**config.mk**
```make
export PLATFORM = ihp-sg13g2
export DESIGN_NAME = decode_queue
export DESIGN_NICKNAME = d
export VERILOG_FILES = /design/src/rtl/decode_queue.sv
export SDC_FILE = /design/constraint.sdc
export NUM_CORES = 2
export LEC_CHECK = 0
export BUFFER_PORTS_ARGS = -buffer_cell sg13g2_buf_2
export CAP_MARGIN = 10
export CELL_PAD_IN_SITES_DETAIL_PLACEMENT = 1
export CELL_PAD_IN_SITES_GLOBAL_PLACEMENT = 2
export CORE_ASPECT_RATIO = 1.4
export CORE_UTILIZATION = 30
export DETAILED_ROUTE_END_ITERATION = 10
export PLACE_DENSITY = 0.7
export SYNTH_ARGS = -nofsm -noshare
export SYNTH_HDL_FRONTEND = slang
export SYNTH_SLANG_ARGS = --single-unit
```
**constraint.sdc**
```tcl
create_clock -name i_clk -period 9.2 [get_ports i_clk]
set_input_delay 1.38 -clock i_clk [delete_from_list [all_inputs] [get_ports i_clk]]
set_output_delay 1.38 -clock i_clk [all_outputs]
set_load 0.05 [all_outputs]
```
**src/rtl/decode_queue.sv**
```systemverilog
// Decode stage: fetch queue, head decode, register scoreboard and a registered
// valid/ready output bundle toward execute.
module decode_queue #(
    parameter int unsigned QDEPTH = 4,
    parameter int unsigned XLEN   = 64,
    parameter int unsigned NREG   = 32,
    localparam int unsigned PW    = $clog2(QDEPTH),
    localparam int unsigned CW    = $clog2(QDEPTH + 1),
    localparam int unsigned CTLW  = 12
) (
    input  logic            i_clk,
    input  logic            i_reset,
    input  logic            i_f_valid,
    input  logic [XLEN-1:0] i_f_pc,
    input  logic [31:0]     i_f_instr,
    output logic            o_f_ready,
    output logic [4:0]      o_ra1,
    output logic [4:0]      o_ra2,
    input  logic [XLEN-1:0] i_rd1,
    input  logic [XLEN-1:0] i_rd2,
    output logic            o_d_valid,
    input  logic            i_d_ready,
    output logic [XLEN-1:0] o_d_pc,
    output logic [XLEN-1:0] o_d_srca,
    output logic [XLEN-1:0] o_d_srcb,
    output logic [XLEN-1:0] o_d_imm,
    output logic [XLEN-1:0] o_d_memdata,
    output logic [XLEN-1:0] o_d_jaddr,
    output logic [CTLW-1:0] o_d_ctl,
    output logic [4:0]      o_d_rd,
    input  logic            i_wb_valid,
    input  logic [4:0]      i_wb_rd,
    input  logic            i_flush,
    output logic [CW-1:0]   o_q_count
);

    localparam logic [6:0] OP_LUI    = 7'b0110111;
    localparam logic [6:0] OP_AUIPC  = 7'b0010111;
    localparam logic [6:0] OP_JAL    = 7'b1101111;
    localparam logic [6:0] OP_JALR   = 7'b1100111;
    localparam logic [6:0] OP_BRANCH = 7'b1100011;
    localparam logic [6:0] OP_LOAD   = 7'b0000011;
    localparam logic [6:0] OP_STORE  = 7'b0100011;
    localparam logic [6:0] OP_IMM    = 7'b0010011;
    localparam logic [6:0] OP_IMM32  = 7'b0011011;
    localparam logic [6:0] OP_REG    = 7'b0110011;
    localparam logic [6:0] OP_REG32  = 7'b0111011;

    logic [XLEN-1:0] r_q_pc    [QDEPTH];
    logic [31:0]     r_q_instr [QDEPTH];
    logic [PW-1:0]   r_head, r_tail;
    logic [CW-1:0]   r_count;
    logic [NREG-1:0] r_busy;

    logic [31:0]     w_instr;
    logic [XLEN-1:0] w_pc, w_imm, w_srca, w_srcb, w_memdata, w_jaddr, w_jsum;
    logic [6:0]      w_op;
    logic [4:0]      w_rs1, w_rs2, w_rd;
    logic            w_lui, w_auipc, w_jal, w_jalr, w_branch, w_load, w_store;
    logic            w_opimm, w_opreg, w_use_rs1, w_use_rs2, w_wen;
    logic            w_hazard, w_push, w_issue;
    logic [CTLW-1:0] w_ctl;
    logic [NREG-1:0] w_busy_nxt;

    assign w_instr  = r_q_instr[r_head];
    assign w_pc     = r_q_pc[r_head];
    assign w_op     = w_instr[6:0];
    assign w_rs1    = w_instr[19:15];
    assign w_rs2    = w_instr[24:20];
    assign w_rd     = w_instr[11:7];

    assign w_lui    = (w_op == OP_LUI);
    assign w_auipc  = (w_op == OP_AUIPC);
    assign w_jal    = (w_op == OP_JAL);
    assign w_jalr   = (w_op == OP_JALR);
    assign w_branch = (w_op == OP_BRANCH);
    assign w_load   = (w_op == OP_LOAD);
    assign w_store  = (w_op == OP_STORE);
    assign w_opimm  = (w_op == OP_IMM) || (w_op == OP_IMM32);
    assign w_opreg  = (w_op == OP_REG) || (w_op == OP_REG32);

    assign w_use_rs1 = !(w_lui || w_auipc || w_jal);
    assign w_use_rs2 = w_opreg || w_branch || w_store;
    assign w_wen     = w_lui || w_auipc || w_jal || w_jalr || w_load || w_opimm || w_opreg;

    // {funct7[5], funct3, alu_imm, wen, load, store, branch, jal, jalr, upper}
    assign w_ctl = {w_instr[30], w_instr[14:12], !(w_opreg || w_branch), w_wen, w_load,
                    w_store, w_branch, w_jal, w_jalr, (w_lui || w_auipc)};

    always_comb begin
        w_imm = '0;
        case (w_op)
            OP_LUI, OP_AUIPC:
                w_imm = {{(XLEN-32){w_instr[31]}}, w_instr[31:12], 12'b0};
            OP_JAL:
                w_imm = {{(XLEN-21){w_instr[31]}}, w_instr[31], w_instr[19:12], w_instr[20],
                         w_instr[30:21], 1'b0};
            OP_BRANCH:
                w_imm = {{(XLEN-13){w_instr[31]}}, w_instr[31], w_instr[7], w_instr[30:25],
                         w_instr[11:8], 1'b0};
            OP_STORE:
                w_imm = {{(XLEN-12){w_instr[31]}}, w_instr[31:25], w_instr[11:7]};
            default:
                w_imm = {{(XLEN-12){w_instr[31]}}, w_instr[31:20]};
        endcase
    end

    assign w_srca    = (w_auipc || w_jal) ? w_pc : (w_lui ? '0 : i_rd1);
    assign w_srcb    = (w_opreg || w_branch) ? i_rd2 : w_imm;
    assign w_memdata = (w_store && w_instr[14:12] == 3'b011) ? '0 : i_rd2;
    assign w_jsum    = i_rd1 + w_imm;
    assign w_jaddr   = w_jalr ? {w_jsum[XLEN-1:1], 1'b0} : (w_pc + w_imm);

    // Only the registered busy state is consulted; a writeback unblocks next cycle.
    assign w_hazard = (w_use_rs1 && r_busy[w_rs1]) || (w_use_rs2 && r_busy[w_rs2]) ||
                      (w_wen && r_busy[w_rd]);

    assign o_f_ready = (r_count != CW'(QDEPTH)) && !i_flush;
    assign w_push    = i_f_valid && o_f_ready;
    assign w_issue   = (r_count != '0) && !w_hazard && !i_flush && (!o_d_valid || i_d_ready);
    assign o_ra1     = w_rs1;
    assign o_ra2     = w_rs2;
    assign o_q_count = r_count;

    always_comb begin
        w_busy_nxt = r_busy;
        if (i_wb_valid && i_wb_rd != 5'd0) w_busy_nxt[i_wb_rd] = 1'b0;
        if (w_issue && w_wen && w_rd != 5'd0) w_busy_nxt[w_rd] = 1'b1;
        w_busy_nxt[0] = 1'b0;
    end

    always_ff @(posedge i_clk) begin
        if (w_push) begin
            r_q_pc[r_tail]    <= i_f_pc;
            r_q_instr[r_tail] <= i_f_instr;
        end
    end

    always_ff @(posedge i_clk or posedge i_reset) begin
        if (i_reset) begin
            r_head      <= '0;
            r_tail      <= '0;
            r_count     <= '0;
            r_busy      <= '0;
            o_d_valid   <= 1'b0;
            o_d_pc      <= '0;
            o_d_srca    <= '0;
            o_d_srcb    <= '0;
            o_d_imm     <= '0;
            o_d_memdata <= '0;
            o_d_jaddr   <= '0;
            o_d_ctl     <= '0;
            o_d_rd      <= '0;
        end else begin
            r_busy <= w_busy_nxt;
            if (i_flush) begin
                r_head    <= '0;
                r_tail    <= '0;
                r_count   <= '0;
                o_d_valid <= 1'b0;
            end else begin
                if (w_push) r_tail <= r_tail + 1'b1;
                if (w_issue) r_head <= r_head + 1'b1;
                r_count <= r_count + CW'(w_push) - CW'(w_issue);
                if (w_issue) begin
                    o_d_valid   <= 1'b1;
                    o_d_pc      <= w_pc;
                    o_d_srca    <= w_srca;
                    o_d_srcb    <= w_srcb;
                    o_d_imm     <= w_imm;
                    o_d_memdata <= w_memdata;
                    o_d_jaddr   <= w_jaddr;
                    o_d_ctl     <= w_ctl;
                    o_d_rd      <= w_rd;
                end else if (i_d_ready) begin
                    o_d_valid <= 1'b0;
                end
            end
        end
    end

endmodule

```
==> results.toml <==
[status]
status = "finished, violations left"
violations = "fanout limit"

[sta]
grt_setup_unrepaired = "false"
whs_ns = 0.279
finalWorstSetupSlack_ns = 3.67
clock.fmax_mhz = 181
fin_tns_setup_ns = 0
final_hold_viol_count = 0
slew_headroom = 0.715
fin_crit_ns = 5.53
fin_worst_skew_ns = 0.0177
period_share = 0.601
maxSlewViolCount = 0
tightest_slew_ns = 0.715
setup_viol_count_final = 0
drv_fanout = 1

[placed_design]
gp_congestion = 0.510
place_hpwl_um = 204000
io_buffers = 650
pre_cts_ws_ns = 3.70

[finish]
utilization = 0.350
fillCellCount = 18568
nets = 5795
antennaDiodeCount = 0
syn_to_final_growth_pct = 15.9
drive_above_1_share = 0.145

[clock_tree]
cts.sinks = 792
postCtsHoldBufs = 0
cts_setup_buffers = 0
cts_root_buf = "buf_16"
cts_buffers = 116
insertion_delay_ns = 0.39
cts_resized = 0
cts_tree = "built"
clock_path_buffers = 3
ctsHtreeMaxLevel = 4
clk_pin_slew_worst_paths_ns = 0.03

[critical_path]
worstSetupPathType = "flop to flop"
worstSetupStartpointType = "flop"
worstPathRequired_ns = 9.47
endpoint_kind = "flop"
reg2regPathDepth = 22
crit_arrival_ns = 5.80
path_max_fanout = 7

[synthesis]
syn-cell-area_sq_um = 81200
yosysTopAreaCellShare = 0.478
synth.area.top_cells = "dfrbpq_1 (48%), mux2_1 (11%), o21ai_1 (6.0%)"
synth.distinct_cells = 42
muxShareOfSynthArea = 0.166
synthSimpleGateAreaFrac = 0.127
synth_area_leader_cell = "dfrbpq_1"
syn_inst = 4534
yosys-top-cells-count = "dfrbpq_1 (792), o21ai_1 (538), mux2_1 (486)"
synth_compound_area_frac = 0.118
ys_seq_elements = 792
synth_comb_area_leader = "multiplexers"
yosysWarnings = 1
yosysMostFrequentCell = "dfrbpq_1"
ys_seq_area_frac = 0.478
synth_top_flop_cell = "dfrbpq_1"
syn_avg_cell_area_sq_um = 17.9
synth_xor_area_frac = 0.0381

[floorplan]
die_x_um = 475
core_area_sq_um = 269000
die-area_sq_um = 309000
dieHeight_um = 651
io_pins = 651
rows = 162
tap_cells = 0
initial_core_util = 0.302

[grt]
antenna_found_initial = 3
grt_pass1_vias = 38672
grt_max_degree = 17
grt_util_all_layers = 0.101
gr-total-overflow = 0
grt_pass1_wl_um = 345000

[pwr]
pwr_density_cell_nw_per_um2 = 206
p_leak_nw = 11000
max-vdd-ir-drop_v = 0.00426
power.total_mw = 19.4

[detailed_routing]
drc = 0
routed_wl_um = 247000
ant_nets = 0
routedWlPerCell_um = 44.4
drtIter0Drc = 2318
drt-pass1-iter-count = 5
vias_per_cell = 6.59
vias = 36708

[worst_hold_path]
hold_path_class = "flop to flop"
hold_depth = 2

[run]
maxCapViolCount = 0
[flip-flops by register name (all words and copies together) (netlist names)]
signal and count:
o_d_ctl 12, o_d_imm 32, o_d_jaddr 64, o_d_memdata 64, o_d_pc 64, o_d_rd 5, o_d_srca 64, o_d_srcb 64
o_d_valid 1, o_q_count 3, r_busy 31, r_head 2, r_q_instr 128, r_q_pc 256, r_tail 2
[cells by family (layout without fill, tap and decap cells)]
group,count (synthesis),count (layout)
compound gates,984,984
mux,608,608
buf+inv,751,1405
flops,792,792
simple gates,1185,1185
other cells,1,384
xor+xnor,213,213
[critical path, cell delays in order (launching register included)]
cell	delay, ns
dfrbpq_1	0.30
buf_1	0.34
buf_1	0.28
buf_1	0.23
mux4_1	0.27
nand3b_1	0.20
buf_1	0.20
buf_1	0.25
nand3_1	0.30
nand2_1	0.22
xor2_1	0.14
nand4_1	0.29
nor4_1	0.22
nor3_1	0.20
o21ai_1	0.40
a21oi_2	0.22
or4_1	0.24
a221oi_1	0.45
nor2b_2	0.23
nand3b_1	0.09
a22oi_1	0.11
xnor2_1	0.11
a21o_1	0.12
[metrics by stage]
step | std cells | instance area [sq um]
after detailed placement | 5442 | 88200
after floorplan | 4917 | 84000
after CTS | 5571 | 94100
after global placement | 5442 | 88200
after global routing | 5571 | 94100
final | 5571 | 94100
[report_power, final]
group | switching (mW) | internal (mW)
registers | 0.554 | 6.68
clock network | 1.10 | 2.03
logic | 5.87 | 3.16
total | 7.52 | 11.9
[final cells by class]
type / instances / area (sq um) / area share
Clock buffer: 129 / 5850 / 0.0622
Inverter: 159 / 871 / 0.00926
Multi-Input combinational cell: 2990 / 36500 / 0.388
Sequential cell: 792 / 38800 / 0.412
Tie cell: 384 / 2790 / 0.0296
Timing Repair Buffer: 1117 / 9290 / 0.0987
[routing by layer]
layer   vias up  part of all wire  global-route usage  wire length (um)
Metal3      788              0.47               0.170            117000
Metal5        -           0.00011                   0                26
Metal4        4             0.028             0.00343              7020
Metal1    18167                 -                   -                 -
Metal2    17749              0.50               0.234            123000
[placed cells by master (no fill, tap or decap), drive strengths merged, types with 33 or more instances in the layout]
| cell type | n |
|---|---|
| xnor2 | 147 |
| nand4 | 44 |
| and2 | 68 |
| dfrbpq | 792 |
| a21oi | 233 |
| nor2b | 33 |
| inv | 159 |
| o21ai | 538 |
| a21o | 56 |
| xor2 | 66 |
| mux2 | 486 |
| nand2b | 40 |
| nor4 | 36 |
| buf | 1246 |
| a221oi | 42 |
| tiehi | 384 |
| or2 | 44 |
| a22oi | 115 |
| nor2 | 219 |
| nor3 | 64 |
| mux4 | 122 |
| nand3 | 153 |
| nand2 | 389 |
[worst paths after layout]
check	startpoint	end	slack, ns
max	r_head[0]$_DFFE_PP0P_	o_d_jaddr[60]$_DFFE_PP0P_	3.67
min	o_d_srcb[14]$_DFFE_PP0P_	o_d_srcb[14]$_DFFE_PP0P_	0.28
max reg2reg	r_head[0]$_DFFE_PP0P_	o_d_jaddr[60]$_DFFE_PP0P_	3.67
min reg2reg	o_d_srcb[14]$_DFFE_PP0P_	o_d_srcb[14]$_DFFE_PP0P_	0.28
max in group asynchronous	i_reset	o_d_rd[2]$_DFFE_PP0P_	5.87
min in group asynchronous	i_reset	o_d_jaddr[44]$_DFFE_PP0P_	1.45
No activity file was read; power rests on OpenSTA's default activity.
